This design was run with modified .lib files in place of the original ASAP7 PDK's. Gate delays, capacitances and power were changed (see the excerpt below), so these are not the results of the original ASAP7. The PDK's .lef, .gds and wire RC files are unchanged.

<file path="src/rtl/sid_cycle_sequencer.sv">
// Per-sample cycle schedule for the shared dual-SID voice/filter/DCA pipeline.
// One tick launches a CYCLES-long run; model changes are deferred to idle.
module sid_cycle_sequencer #(
    parameter int CYCLES      = 20,
    parameter int VOICE_START = 6
) (
    input  logic       clk,
    input  logic       rst_n,
    input  logic       tick,
    input  logic [1:0] model_in,
    input  logic       model_we,
    input  logic       ovr_clr,
    output logic [4:0] cycle,
    output logic [1:0] model,
    output logic       voice_valid,
    output logic [2:0] voice_slot,
    output logic       sid_sel,
    output logic       done,
    output logic       busy,
    output logic       overrun
);

    localparam logic [4:0] LAST_CYCLE  = 5'(CYCLES - 1);
    localparam logic [4:0] VOICE_FIRST = 5'(VOICE_START);
    localparam logic [4:0] VOICE_LAST  = 5'(VOICE_START + 5);

    logic [4:0] cycle_reg;
    logic [1:0] model_reg;
    logic [1:0] model_pend_reg;
    logic       model_dirty_reg;
    logic       pending_reg;
    logic       done_reg;
    logic       overrun_reg;

    logic idle;
    logic start;
    logic tick_lost;

    assign idle      = (cycle_reg == 5'd0);
    assign start     = idle && (tick || pending_reg);
    assign tick_lost = !idle && tick && pending_reg;

    always_ff @(posedge clk or negedge rst_n) begin
        if (!rst_n) begin
            cycle_reg       <= 5'd0;
            model_reg       <= 2'b00;
            model_pend_reg  <= 2'b00;
            model_dirty_reg <= 1'b0;
            pending_reg     <= 1'b0;
            done_reg        <= 1'b0;
            overrun_reg     <= 1'b0;
        end else begin
            done_reg <= 1'b0;
            if (idle) begin
                if (start) begin
                    cycle_reg   <= 5'd1;
                    pending_reg <= 1'b0;
                end
                // Idle writes land immediately, so a same-edge start sees them.
                if (model_we) begin
                    model_reg <= model_in;
                end
            end else begin
                if (tick && !pending_reg) begin
                    pending_reg <= 1'b1;
                end
                if (cycle_reg == LAST_CYCLE) begin
                    cycle_reg       <= 5'd0;
                    done_reg        <= 1'b1;
                    model_dirty_reg <= 1'b0;
                    if (model_we) begin
                        model_reg <= model_in;
                    end else if (model_dirty_reg) begin
                        model_reg <= model_pend_reg;
                    end
                end else begin
                    cycle_reg <= cycle_reg + 5'd1;
                    if (model_we) begin
                        model_pend_reg  <= model_in;
                        model_dirty_reg <= 1'b1;
                    end
                end
            end
            // A lost tick outranks a clear on the same edge.
            if (tick_lost) begin
                overrun_reg <= 1'b1;
            end else if (ovr_clr) begin
                overrun_reg <= 1'b0;
            end
        end
    end

    assign cycle       = cycle_reg;
    assign model       = model_reg;
    assign done        = done_reg;
    assign overrun     = overrun_reg;
    assign busy        = !idle;
    assign voice_valid = (cycle_reg >= VOICE_FIRST) && (cycle_reg <= VOICE_LAST);
    assign voice_slot  = voice_valid ? 3'(cycle_reg - VOICE_FIRST) : 3'd0;
    assign sid_sel     = voice_valid && (voice_slot >= 3'd3);

endmodule

</file>
<file path="config.mk">
export PLATFORM = asap7
export DESIGN_NAME = sid_cycle_sequencer
export DESIGN_NICKNAME = d
export VERILOG_FILES = /design/src/rtl/sid_cycle_sequencer.sv
export SDC_FILE = /design/constraint.sdc
export NUM_CORES = 1
export LEC_CHECK = 0
export ABC_AREA = 1
export CAP_MARGIN = 10
export CORE_MARGIN = 1
export CORE_UTILIZATION = 50
export CORNER = TC
export CTS_CLUSTER_DIAMETER = 10
export DETAILED_ROUTE_END_ITERATION = 6
export DONT_BUFFER_PORTS = 1
export GPL_TIMING_DRIVEN = 0
export PLACE_DENSITY = 0.68
export RECOVER_POWER = 25
export SETUP_SLACK_MARGIN = 5.0
export SLEW_MARGIN = 40
export SYNTH_ARGS = -nofsm -noshare
export SYNTH_HDL_FRONTEND = slang
export SYNTH_SLANG_ARGS = --single-unit
export TC_NLDM_LIB_FILES = /design/modified/asap7sc7p5t_AO_RVT_TT_nldm_211120.lib /design/modified/asap7sc7p5t_INVBUF_RVT_TT_nldm_220122.lib /design/modified/asap7sc7p5t_OA_RVT_TT_nldm_211120.lib /design/modified/asap7sc7p5t_SIMPLE_RVT_TT_nldm_211120.lib /design/modified/asap7sc7p5t_SEQ_RVT_TT_nldm_220123.lib
</file>
<file path="constraint.sdc">
# times in ps, capacitances in fF
create_clock -name clk -period 350 [get_ports clk]
set_clock_uncertainty 15 [all_clocks]
set_input_delay 0 -clock clk [delete_from_list [all_inputs] [get_ports clk]]
set_output_delay 0 -clock clk [all_outputs]
set_load 1 [all_outputs]
</file>
<file path="asap7_excerpts/config.mk">
# Excerpt of asap7/config.mk
# A value set with ?= is a default, which the design's own settings replace.
export DONT_USE_CELLS          = *x1p*_ASAP7* *xp*_ASAP7*
export DONT_USE_CELLS          += SDF* ICG*
export PLACE_DENSITY ?= 0.60
export MIN_ROUTING_LAYER       ?= M2
export MIN_CLK_ROUTING_LAYER   ?= M4
export MAX_ROUTING_LAYER       ?= M7
</file>
<file path="asap7_excerpts/tech.lef">
# Excerpt of asap7/lef/asap7_tech_1x_201209.lef
LAYER M1
  TYPE ROUTING ;
  DIRECTION VERTICAL ;
  PITCH 0.036 ;
  WIDTH 0.018 ;
END M1
LAYER M2
  TYPE ROUTING ;
  DIRECTION HORIZONTAL ;
  WIDTH 0.018 ;
  PITCH 0.045 0.036 ;
END M2
LAYER M3
  TYPE ROUTING ;
  DIRECTION VERTICAL ;
  PITCH 0.036 ;
  WIDTH 0.018 ;
END M3
LAYER M4
  TYPE ROUTING ;
  DIRECTION HORIZONTAL ;
  PITCH 0.048 ;
  WIDTH 0.024 ;
END M4
LAYER M5
  TYPE ROUTING ;
  DIRECTION VERTICAL ;
  PITCH 0.048 ;
  WIDTH 0.024 ;
END M5
LAYER M6
  TYPE ROUTING ;
  DIRECTION HORIZONTAL ;
  PITCH 0.064 ;
  WIDTH 0.032 ;
END M6
LAYER M7
  TYPE ROUTING ;
  DIRECTION VERTICAL ;
  PITCH 0.064 ;
  WIDTH 0.032 ;
  TYPE ROUTING ;
  DIRECTION VERTICAL ;
END M7
# Excerpt of asap7/lef/asap7sc7p5t_28_R_1x_220121a.lef
SITE asap7sc7p5t
  CLASS CORE ;
  SIZE 0.054 BY 0.270 ;
END asap7sc7p5t
</file>
<file path="asap7_excerpts/setRC.tcl">
# Excerpt of asap7/setRC.tcl
# kohm/um and fF/um, for estimates until the routed wires are extracted.
set_layer_rc -layer M2 -resistance 4.62311E-02 -capacitance 1.84542E-01
set_layer_rc -layer M3 -resistance 3.63251E-02 -capacitance 1.53955E-01
set_layer_rc -layer M4 -resistance 2.03083E-02 -capacitance 1.89434E-01
set_layer_rc -layer M5 -resistance 1.93005E-02 -capacitance 1.71593E-01
set_layer_rc -layer M6 -resistance 1.18619E-02 -capacitance 1.76146E-01
set_layer_rc -layer M7 -resistance 1.25311E-02 -capacitance 1.47030E-01
set_wire_rc -signal -resistance 3.23151E-02 -capacitance 1.73323E-01
set_wire_rc -clock -resistance 5.13971E-02 -capacitance 1.44549E-01
</file>
<file path="asap7_excerpts/modified/cells.lib">
/* modified .lib (not the original values) */
/* Excerpt of the modified library that the flow read. It holds, for a selection of cell families,
   the type with the most total area after synthesis. Some cells of the worst setup path after
   layout are included. Delay tables are given for some arcs of that path, cut to the rows and
   columns near its slews and loads. Where several tables fit an arc's edges, the slowest sets its
   delay; tables that set no delay on this path are left out. The other tables are samples, cut to
   their first index points. All files have the units and conditions of the first. Everything else
   is left out. */
/* /design/modified/asap7sc7p5t_AO_RVT_TT_nldm_211120.lib (modified) */
library (asap7sc7p5t_AO_RVT_TT_nldm_211120) {
  delay_model : table_lookup;
  capacitive_load_unit (1,ff);
  leakage_power_unit : "1pW";
  time_unit : "1ps";
  voltage_unit : "1V";
  nom_voltage : 0.7;
  lu_table_template (delay_template_7x7_x1) {
    variable_1 : input_net_transition;
    variable_2 : total_output_net_capacitance;
  }
  power_lut_template (power_template_7x7_x1) {
    variable_1 : input_transition_time;
    variable_2 : total_output_net_capacitance;
  }
  cell (AOI21x1_ASAP7_75t_R) {
    area : 0.11664;
    leakage_power () {
      value : 58.4011;
    }
    pin (Y) {
      direction : output;
      function : "(!A1 * !B) + (!A2 * !B)";
      timing () {
        related_pin : "A2";
        timing_sense : negative_unate;
        timing_type : combinational;
        cell_fall (delay_template_7x7_x1) {
          index_1 ("20, 40, 80");
          index_2 ("0.36, 0.72");
          values ( \
            "7.84355, 8.88157", \
            "9.93165, 11.2434", \
            "12.6702, 14.3938" \
          );
        }
      }
      timing () {
        related_pin : "B";
        timing_sense : negative_unate;
        timing_type : combinational;
        when : "(A1 * !A2)";
        cell_rise (delay_template_7x7_x1) {
          index_1 ("5, 10, 20");
          index_2 ("0.36, 0.72, 1.44");
          values ( \
            "7.12961, 8.32364, 10.6675", \
            "8.34681, 9.52082, 11.9072", \
            "10.5925, 12.0533, 14.5177" \
          );
        }
      }
      internal_power () {
        related_pin : "B";
        when : "(!A1 * !A2)";
        rise_power (power_template_7x7_x1) {
          index_1 ("5, 10");
          index_2 ("0.36, 0.72");
          values ( \
            "0.332291, 0.337461", \
            "0.324765, 0.331196" \
          );
        }
      }
    }
    pin (A1) {
      direction : input;
      capacitance : 0.756514;
    }
    pin (A2) {
      direction : input;
      capacitance : 0.655037;
    }
    pin (B) {
      direction : input;
      capacitance : 0.771372;
    }
  }
}
/* /design/modified/asap7sc7p5t_INVBUF_RVT_TT_nldm_220122.lib (modified) */
library (asap7sc7p5t_INVBUF_RVT_TT_nldm_211120) {
  lu_table_template (delay_template_7x7_x1) {
    variable_1 : input_net_transition;
    variable_2 : total_output_net_capacitance;
  }
  cell (BUFx2_ASAP7_75t_R) {
    area : 0.0729;
    pin (Y) {
      direction : output;
      function : "A";
      timing () {
        related_pin : "A";
        timing_sense : positive_unate;
        timing_type : combinational;
        cell_rise (delay_template_7x7_x1) {
          index_1 ("5, 10, 20");
          index_2 ("1.44, 2.88");
          values ( \
            "17.1391, 20.4947", \
            "18.9382, 22.2233", \
            "22.2077, 25.515" \
          );
        }
        cell_fall (delay_template_7x7_x1) {
          index_1 ("5, 10, 20");
          index_2 ("1.44, 2.88");
          values ( \
            "18.469, 21.5177", \
            "20.1543, 23.2247", \
            "23.8343, 26.8191" \
          );
        }
      }
    }
    pin (A) {
      direction : input;
      capacitance : 0.45948;
    }
  }
  cell (BUFx6f_ASAP7_75t_R) {
    area : 0.1458;
    leakage_power () {
      value : 249.656;
    }
    pin (Y) {
      direction : output;
      function : "A";
    }
    pin (A) {
      direction : input;
      capacitance : 1.03447;
    }
  }
  cell (INVx1_ASAP7_75t_R) {
    area : 0.04374;
    leakage_power () {
      value : 43.9966;
    }
    pin (Y) {
      direction : output;
      function : "!A";
      timing () {
        related_pin : "A";
        timing_sense : negative_unate;
        timing_type : combinational;
        cell_fall (delay_template_7x7_x1) {
          index_1 ("40, 80");
          index_2 ("0.72, 1.44, 2.88");
          values ( \
            "16.7189, 22.4565, 30.9748", \
            "21.8705, 29.8846, 41.8277" \
          );
        }
      }
    }
    pin (A) {
      direction : input;
      capacitance : 0.551736;
    }
  }
}
/* /design/modified/asap7sc7p5t_OA_RVT_TT_nldm_211120.lib (modified) */
library (asap7sc7p5t_OA_RVT_TT_nldm_211120) {
  lu_table_template (delay_template_7x7_x1) {
    variable_1 : input_net_transition;
    variable_2 : total_output_net_capacitance;
  }
  power_lut_template (power_template_7x7_x1) {
    variable_1 : input_transition_time;
    variable_2 : total_output_net_capacitance;
  }
  cell (OAI21x1_ASAP7_75t_R) {
    area : 0.11664;
    leakage_power () {
      value : 112.068;
    }
    pin (Y) {
      direction : output;
      function : "(!A1 * !A2) + (!B)";
      timing () {
        related_pin : "A1";
        timing_sense : negative_unate;
        timing_type : combinational;
        cell_rise (delay_template_7x7_x1) {
          index_1 ("5, 10");
          index_2 ("0.72, 1.44");
          values ( \
            "9.09181, 11.5996", \
            "10.4268, 12.9598" \
          );
        }
      }
      internal_power () {
        related_pin : "B";
        when : "(!A1 * A2)";
        rise_power (power_template_7x7_x1) {
          index_1 ("5, 10, 20");
          index_2 ("0.72, 1.44, 2.88");
          values ( \
            "0.306014, 0.309301, 0.314582", \
            "0.297101, 0.303053, 0.305217", \
            "0.293227, 0.294967, 0.301829" \
          );
        }
      }
    }
    pin (A1) {
      direction : input;
      capacitance : 0.88992;
    }
    pin (A2) {
      direction : input;
      capacitance : 0.761998;
    }
    pin (B) {
      direction : input;
      capacitance : 1.00055;
    }
  }
}
/* /design/modified/asap7sc7p5t_SIMPLE_RVT_TT_nldm_211120.lib (modified) */
library (asap7sc7p5t_SIMPLE_RVT_TT_nldm_211120) {
  lu_table_template (delay_template_7x7_x1) {
    variable_1 : input_net_transition;
    variable_2 : total_output_net_capacitance;
  }
  cell (AND2x4_ASAP7_75t_R) {
    area : 0.1458;
    leakage_power () {
      value : 194.722;
    }
    pin (Y) {
      direction : output;
      function : "(A * B)";
      timing () {
        related_pin : "A";
        timing_sense : positive_unate;
        timing_type : combinational;
        cell_rise (delay_template_7x7_x1) {
          index_1 ("5, 10");
          index_2 ("2.88, 5.76, 11.52");
          values ( \
            "29.1636, 34.6609, 44.2635", \
            "31.0168, 36.5251, 46.1275" \
          );
        }
      }
    }
    pin (A) {
      direction : input;
      capacitance : 0.940994;
    }
    pin (B) {
      direction : input;
      capacitance : 0.907504;
    }
  }
  cell (NAND2x2_ASAP7_75t_R) {
    area : 0.1458;
    leakage_power () {
      value : 80.2872;
    }
    pin (Y) {
      direction : output;
      function : "(!A) + (!B)";
    }
    pin (A) {
      direction : input;
      capacitance : 1.6914;
    }
    pin (B) {
      direction : input;
      capacitance : 1.79478;
    }
  }
  cell (NAND3x1_ASAP7_75t_R) {
    area : 0.16038;
    pin (Y) {
      direction : output;
      function : "(!A) + (!B) + (!C)";
      timing () {
        related_pin : "B";
        timing_sense : negative_unate;
        timing_type : combinational;
        cell_rise (delay_template_7x7_x1) {
          index_1 ("40, 80, 160");
          index_2 ("2.88, 5.76");
          values ( \
            "30.5276, 40.9713", \
            "41.7007, 54.3655", \
            "57.5194, 74.9325" \
          );
        }
      }
    }
    pin (A) {
      direction : input;
      capacitance : 1.13835;
    }
    pin (B) {
      direction : input;
      capacitance : 1.10909;
    }
    pin (C) {
      direction : input;
      capacitance : 1.06304;
    }
  }
  cell (NOR2x2_ASAP7_75t_R) {
    area : 0.1458;
    leakage_power () {
      value : 136.225;
    }
    pin (Y) {
      direction : output;
      function : "(!A * !B)";
      timing () {
        related_pin : "A";
        timing_sense : negative_unate;
        timing_type : combinational;
        cell_rise (delay_template_7x7_x1) {
          index_1 ("5, 10");
          index_2 ("1.44, 2.88");
          values ( \
            "11.9694, 15.6404", \
            "13.8835, 17.5783" \
          );
        }
      }
    }
    pin (A) {
      direction : input;
      capacitance : 1.87287;
    }
    pin (B) {
      direction : input;
      capacitance : 1.98931;
    }
  }
  cell (OR3x1_ASAP7_75t_R) {
    area : 0.08748;
    leakage_power () {
      value : 50.3811;
    }
    pin (Y) {
      direction : output;
      function : "(A) + (B) + (C)";
      timing () {
        related_pin : "A";
        timing_sense : positive_unate;
        timing_type : combinational;
        cell_rise (delay_template_7x7_x1) {
          index_1 ("5, 10, 20");
          index_2 ("0.72, 1.44, 2.88");
          values ( \
            "10.6438, 13.092, 17.7446", \
            "11.9843, 14.4279, 19.0878", \
            "14.2843, 16.7338, 21.3989" \
          );
        }
      }
    }
    pin (A) {
      direction : input;
      capacitance : 0.508698;
    }
    pin (B) {
      direction : input;
      capacitance : 0.475633;
    }
    pin (C) {
      direction : input;
      capacitance : 0.475879;
    }
  }
  cell (TIEHIx1_ASAP7_75t_R) {
    area : 0.04374;
    leakage_power () {
      value : 0.429648;
    }
    pin (H) {
      direction : output;
      function : "1";
    }
  }
  cell (XOR2x2_ASAP7_75t_R) {
    area : 0.16038;
    leakage_power () {
      value : 208.187;
    }
    pin (Y) {
      direction : output;
      function : "(A * !B) + (!A * B)";
      timing () {
        related_pin : "A";
        timing_sense : positive_unate;
        timing_type : combinational;
        when : "!B";
        cell_rise (delay_template_7x7_x1) {
          index_1 ("5, 10");
          index_2 ("1.44, 2.88");
          values ( \
            "27.5488, 32.221", \
            "28.9915, 33.6604" \
          );
        }
      }
    }
    pin (A) {
      direction : input;
      capacitance : 0.764295;
    }
    pin (B) {
      direction : input;
      capacitance : 0.806786;
    }
  }
}
/* /design/modified/asap7sc7p5t_SEQ_RVT_TT_nldm_220123.lib (modified) */
library (asap7sc7p5t_SEQ_RVT_TT_nldm_220123) {
  lu_table_template (delay_template_7x7) {
    variable_1 : input_net_transition;
    variable_2 : total_output_net_capacitance;
  }
  power_lut_template (passive_power_template_7x1) {
    variable_1 : input_transition_time;
  }
  cell (DFFASRHQNx1_ASAP7_75t_R) {
    area : 0.37908;
    leakage_power () {
      value : 152.934;
    }
    pin (QN) {
      direction : output;
      function : "IQN";
      timing () {
        related_pin : "CLK";
        timing_sense : non_unate;
        timing_type : rising_edge;
        cell_fall (delay_template_7x7) {
          index_1 ("20, 40, 80");
          index_2 ("2.88, 5.76, 11.52");
          values ( \
            "60.0141, 71.1623, 89.108", \
            "64.7183, 75.8698, 93.8282", \
            "71.5416, 82.6961, 100.657" \
          );
        }
      }
    }
    pin (CLK) {
      direction : input;
      capacitance : 0.45827;
      internal_power () {
        when : "(!D * !RESETN * !SETN * !QN)";
        rise_power (passive_power_template_7x1) {
          index_1 ("5, 10, 20");
          values ( \
            "0.226962, 0.224492, 0.220344" \
          );
        }
      }
    }
    pin (D) {
      direction : input;
      capacitance : 0.556062;
    }
    pin (RESETN) {
      direction : input;
      capacitance : 0.732392;
    }
    pin (SETN) {
      direction : input;
      capacitance : 1.06866;
    }
    ff (IQN,IQNN) {
      clear : "!SETN";
      clocked_on : "CLK";
      next_state : "!D";
      preset : "!RESETN";
    }
  }
}
</file>
Results with the modified .lib:
* Yosys cells after proc, flatten, opt, wreduce, memory -nomap -nowiden
Cells that the tools add are included.
Operators by class: add/subtract/negate cells 2, reductions and logical operators 18, mux-type cells 18, bitwise gates (word level) 2, equal/unequal tests 4, magnitude comparators 3
Operators by type and width (count):
- 5-bit 2-to-1 mux | 3
- 2-bit 2-to-1 mux | 5
- 1-bit 2-to-1 mux | 9
- 2-bit nonzero test | 4
- 1-bit logical AND | 6
- 3-bit AND reduction | 2
- 5-bit by 1-bit adder with 5-bit output, second input constant | 1
- 5-bit == test, second input constant | 1
- 5-bit by 3-bit greater-or-equal comparator with 1-bit output, second input constant | 1
- 5-bit by 4-bit <= comparator with 1-bit output, second input constant | 1
- 5-bit zero test | 1
- 2-bit AND reduction | 2
- 3-bit by 2-bit greater-or-equal comparator with 1-bit output, second input constant | 1
- 3-bit 2-to-1 mux | 1
- 3-bit != test, second input constant | 1
- 3-bit subtractor, second input constant | 1
- 1-bit zero test | 2
- 2-bit by 1-bit != test with 1-bit output, second input constant | 1
- 2-bit != test, second input constant | 1
- 1-bit NOT | 2
- 1-bit logical OR | 1
Word-level totals: register bits 13, output and inout port bits 15, bits of input ports 7, logic and storage cells 54

* Logic depth before layout (Yosys ltp)
depth after elaboration 5, mapped depth 7, mapped depth without buffers 6

* Worst setup path after synthesis
No wires, ideal clock.
kind register to register, start register cycle_reg[3] (netlist: cycle[3]), end register model_dirty_reg, setup slack 151.5 ps, data required time 311.3 ps, library setup time 23.7 ps, clock period less this slack 198.5 ps, path buffers 1, stages on the path, launching flop included 7, arrival 159.8 ps, cell sequence DFFASRHQNx1 -> BUFx12f -> NAND2x2 -> NOR2x2 -> NAND2x2 -> INVx4 -> OAI22x1
Between the ends: cells in the longest elaborated chain, start to end 3, elaborated cells between the ends (all ways) 6, those cells by class 1 x eq/ne; 1 x mux; 1 x bitwise; 3 x reduce/logical
Ends and longest elaborated chain:
- start: declaration | line 27 | logic [4:0] cycle_reg;
- start signal: assignment | line 77 | cycle_reg <= cycle_reg + 5'd1;
- 5-bit == test or 5-bit zero test (tied branches) | line 67, 39
- 2-bit nonzero test (no line) or 1-bit NOT (tied branches)
- 2-bit AND reduction (no line)
- end signal: assignment | line 48 | model_dirty_reg <= 1'b0;
- end signal: assignment | line 70 | model_dirty_reg <= 1'b0;
- end signal: assignment | line 80 | model_dirty_reg <= 1'b1;
- end: declaration | line 30 | logic model_dirty_reg;
Several ways; a longest one is shown, not always the timed one. A chain may end at the register's enable or synchronous reset.

* Worst setup path after layout
start register cycle_reg[4] (netlist: cycle[4]), end register model_pend_reg[1]
Between the ends: cells in the longest elaborated chain, start to end 3, elaborated cells between the ends (all ways) 5, those cells by class 1 x eq/ne; 2 x bitwise; 2 x reduce/logical
Ends and longest elaborated chain:
- 5-bit == test or 5-bit zero test (tied branches) | line 67, 39
- 1-bit NOT (no line)
- 3-bit AND reduction (no line) (*)
- end signal: assignment | line 79 | model_pend_reg <= model_in;
- end: declaration | line 29 | logic [1:0] model_pend_reg;
Mark *: on every way between the ends. The rest lies on a longest branch, timed or not.

* Use of the excerpt's cells after synthesis
Cells by type:
- DFFASRHQNx1 | count 13, total area 4.928 sq um
- AOI21x1 | count 9, total area 1.050 sq um
- OAI21x1 | count 6, total area 0.700 sq um
- INVx1 | count 15, total area 0.656 sq um
- NAND2x2 | count 4, total area 0.583 sq um
- OR3x1 | count 4, total area 0.350 sq um
- NAND3x1 | count 2, total area 0.321 sq um
- AND2x4 | count 2, total area 0.292 sq um
- BUFx6f | count 2, total area 0.292 sq um
- NOR2x2 | count 2, total area 0.292 sq um
- XOR2x2 | count 1, total area 0.160 sq um
- BUFx2 | count 1, total area 0.073 sq um
- TIEHIx1 | count 1, total area 0.044 sq um
- types not in the excerpt (15) | count 27, total area 3.003 sq um
- all cells | count 89, total area 12.743 sq um

* Worst setup path after layout, arc by arc
Loads are pin plus wire capacitance. Wire resistance can move a delay away from a plain table lookup.
Start of the path: kind register to register, launch clock arrival 39.6 ps
Arc by arc:
- DFFASRHQNx1 | pins CLK -> QN, transitions rise -> fall, input wire delay 0.0 ps, input slew 22.2 ps, output load 6.75 fF, cell delay 74.3 ps, output arrival 113.9 ps
- NAND3x1 | pins B -> Y, transitions fall -> rise, input wire delay 0.9 ps, input slew 54.1 ps, output load 3.59 fF, cell delay 37.1 ps, output arrival 151.8 ps
- INVx1 | pins A -> Y, transitions rise -> fall, input wire delay 0.5 ps, input slew 43.5 ps, output load 1.80 fF, cell delay 25.3 ps, output arrival 177.6 ps
- AOI22x1 | pins B1 -> Y, transitions fall -> rise, input wire delay 0.1 ps, input slew 28.7 ps, output load 1.68 fF, cell delay 18.2 ps, output arrival 195.9 ps
- AOI21x1 | pins A2 -> Y, transitions rise -> fall, input wire delay 0.2 ps, input slew 23.8 ps, output load 0.50 fF, cell delay 8.7 ps, output arrival 204.8 ps
- BUFx2 | pins A -> Y, transitions fall -> fall, input wire delay 0.0 ps, input slew 9.7 ps, output load 0.98 fF, cell delay 19.1 ps, output arrival 223.9 ps
- AOI21x1 | pins B -> Y, transitions fall -> rise, input wire delay 0.1 ps, input slew 8.1 ps, output load 0.76 fF, cell delay 9.2 ps, output arrival 233.2 ps
- BUFx2 | pins A -> Y, transitions rise -> rise, input wire delay 0.1 ps, input slew 14.0 ps, output load 0.66 fF, cell delay 18.5 ps, output arrival 251.8 ps
End of the path: arrival 251.8 ps, data required time 361.6 ps, setup slack 109.8 ps

Results with the modified .lib:
==> reports/results.ini <==
[run_status]
status = finished, final reports clean

[run]
drv_cap = 0

[routing]
vias = 915
dr.pass1.iters = 2
finalWirelength_um = 238
vias_per_cell = 5.382
routedWlPerCell_um = 1.400
drt_iter0_drc = 13
final_antenna_net_count = 0
drc_errors = 0

[cts]
cts_buffers = 3
cts-htree-levels = 1
path_clk_slew_ps = 22
cts_sinks = 13
cts-resized-gates = 0
cts_tree = built
root_buffer = BUFx2
insertion_delay_ps = 40
cts_max_path_buffers = 2

[timing]
post-route-period-util_pct = 68.64
slew_violations = 0
hold_violations = 0
setup-tns-final_ps = 0
period_minus_slack_ps = 240.2
slew_headroom_pct = 80.75
tightest_slew_ps = 61.59
grt_setup_unrepaired = no
finalSetupViolCount = 0
max_freq_ghz = 4.163

[worst_setup_path]
critPathMaxFanout = 4
critPathCaptureType = flip-flop
worstReg2RegEnd = model_pend_reg[1]
start_kind = flip-flop
required_ps = 362
path_class = reg2reg
r2r_setup_slack_ps = 110
worst_ep_arrival_time_ps = 252
r2r-start = cycle[4]
worst_r2r_path_depth = 7

[die]
rows = 18
die_y_um = 7.048
ios = 22
fp.dieW_um = 7.048
initial_core_util_pct = 52.21
die-area_um2 = 49.67
core-area_um2 = 24.41

[pwr]
power.internal_w = 0.0001462
vdd_ir_drop_max_v = 0.005719
leakagePower_nw = 7.292
pwr-share-seq_pct = 26.8
p_sw_share_pct = 42.33
powerDensity_nw_per_um2 = 15160
switching_power_w = 0.0001073
power_frac_comb_pct = 63.2
clkPwrFrac_pct = 10.0
power_w = 0.0002535

[placed_design]
io_buffers = 0
routabilityCongestion = 0.5014
placed_cell_area_um2 = 14.32
dp_hpwl_um = 162.3

[yosys]
async_flop_share_pct = 100.0
yosysSeqAreaShare_pct = 38.67
synthesis.instances = 89
synth_ff_type = DFFASRHQNx1
synth-seq-cells = 13
synth_cell_types = 28
yosys_warnings = 1
mappedNetlistArea_um2 = 12.74
avgSynthCellArea_um2 = 0.1432

[final_layout]
final_cell_mix = 34 x BUFx2, 15 x INVx1, 13 x DFFASRHQNx1, 13 x TIEHIx1, 9 x AOI21x1
final_area_um2 = 16.72
final_common_cell = BUFx2
postLayoutCoreUtil_pct = 68.52
drive_gt1_share_pct = 44.03
area_growth_pct = 31.24
diodes = 0
largest_reg_flops = 5
finalNetCount = 142

[global_routing]
grt_max_degree = 14
gr-total-overflow = 0
grtUsageTotal_pct = 6.298
grt_pass1_vias = 896
grt_first_pass_wirelength_um = 393

[hold_path]
worstHoldPathCells = 4
whs_endpoint = model_dirty_reg
hold_class = in2reg
hp-start = model_we

## area by class of cell
cell class / instances / area [um^2]
fillers: 130 / 7.684
multi-input cells: 48 / 5.817
flip-flops and latches: 13 / 4.928
repair buffers: 29 / 2.114
inverters: 22 / 1.210
well taps: 36 / 1.050
plain buffers: 5 / 0.7436
tie cells: 13 / 0.5686
clock buffers: 4 / 0.2916
## synthesized netlist by cell type (2+ instances only)
library cell  instances  area, um^2
BUFx6f                2      0.2916
NOR2x2                2      0.2916
OAI21x1               6      0.6998
AND2x4                2      0.2916
INVx2                 2      0.1166
INVx4                 3      0.2624
OA21x2                2      0.2041
OAI22x1               3      0.4374
NAND3x1               2      0.3208
AOI22x1               2      0.2916
NAND2x2               4      0.5832
INVx1                15      0.6561
AOI21x1               9       1.050
DFFASRHQNx1          13       4.928
OR3x1                 4      0.3499
NAND2x1               5      0.4374
AO21x1                2      0.1750
## stage by stage
step / cells / hold WS, ps / setup WS (ps)
after floorplan: 101 / -32.57 / 151.5
after global placement: 137 / -32.27 / 144.3
after detailed placement: 137 / -32.28 / 142.8
after CTS: 170 / 0.1318 / 108.7
after global routing: 170 / 5.640 / 101.6
final: 170 / 4.319 / 109.8
## routing by layer
layer  wire (um)  vias up  track usage [%]
M7             0        -                0
M6             0        0                0
M5            11        0            2.645
M4            24       12            2.755
M3           124       58            13.65
M2            77      488            11.69
M1             -      357                -
## power by group through the flow
| stage | combinational [W] | clock (W) | sequential, W |
|---|---|---|---|
| floorplan | 0.000135 | 0 | 0.0000679 |
| global placement | 0.000144 | 0 | 0.0000688 |
| detailed placement | 0.000146 | 0 | 0.0000694 |
| CTS | 0.000161 | 0.0000260 | 0.0000682 |
| global route | 0.000168 | 0.0000274 | 0.0000689 |
| finish | 0.000160 | 0.0000254 | 0.0000679 |
## worst max path at each step
stage	start	to	slack, ps	cells after the start
final	cycle[4]	model_pend_reg[1]	110	7
after global routing	cycle[4]	model_pend_reg[1]	102	7
after CTS	cycle[4]	model_pend_reg[1]	109	7
after detailed placement	cycle[3]	model_dirty_reg	143	6
after global placement	cycle[3]	model_dirty_reg	144	6
after floorplan	cycle[3]	model_dirty_reg	152	6
## critical path, stage by stage (launching register included)
cell and delay (ps):
DFFASRHQNx1 74, NAND3x1 37, INVx1 25, AOI22x1 18, AOI21x1 9, BUFx2 19
AOI21x1 9, BUFx2 18
## what timing repair did
| item | CTS | global route |
|---|---|---|
| setup buffers | 0 | 0 |
| endpoints found under the hold margin | 21 | 0 |
| hold buffers | 29 | 0 |
## cells by family after synthesis
kind of cell | Yosys count | share of synthesized area, %
buffers and inverters | 27 | 15.33
AOI/OAI and AO/OA | 26 | 24.94
and+or+nand+nor | 21 | 19.45
DFF | 13 | 38.67
xor gates and xnor gates | 1 | 1.259
other | 1 | 0.3432
Note: power is estimated with default switching activity, not from simulation.
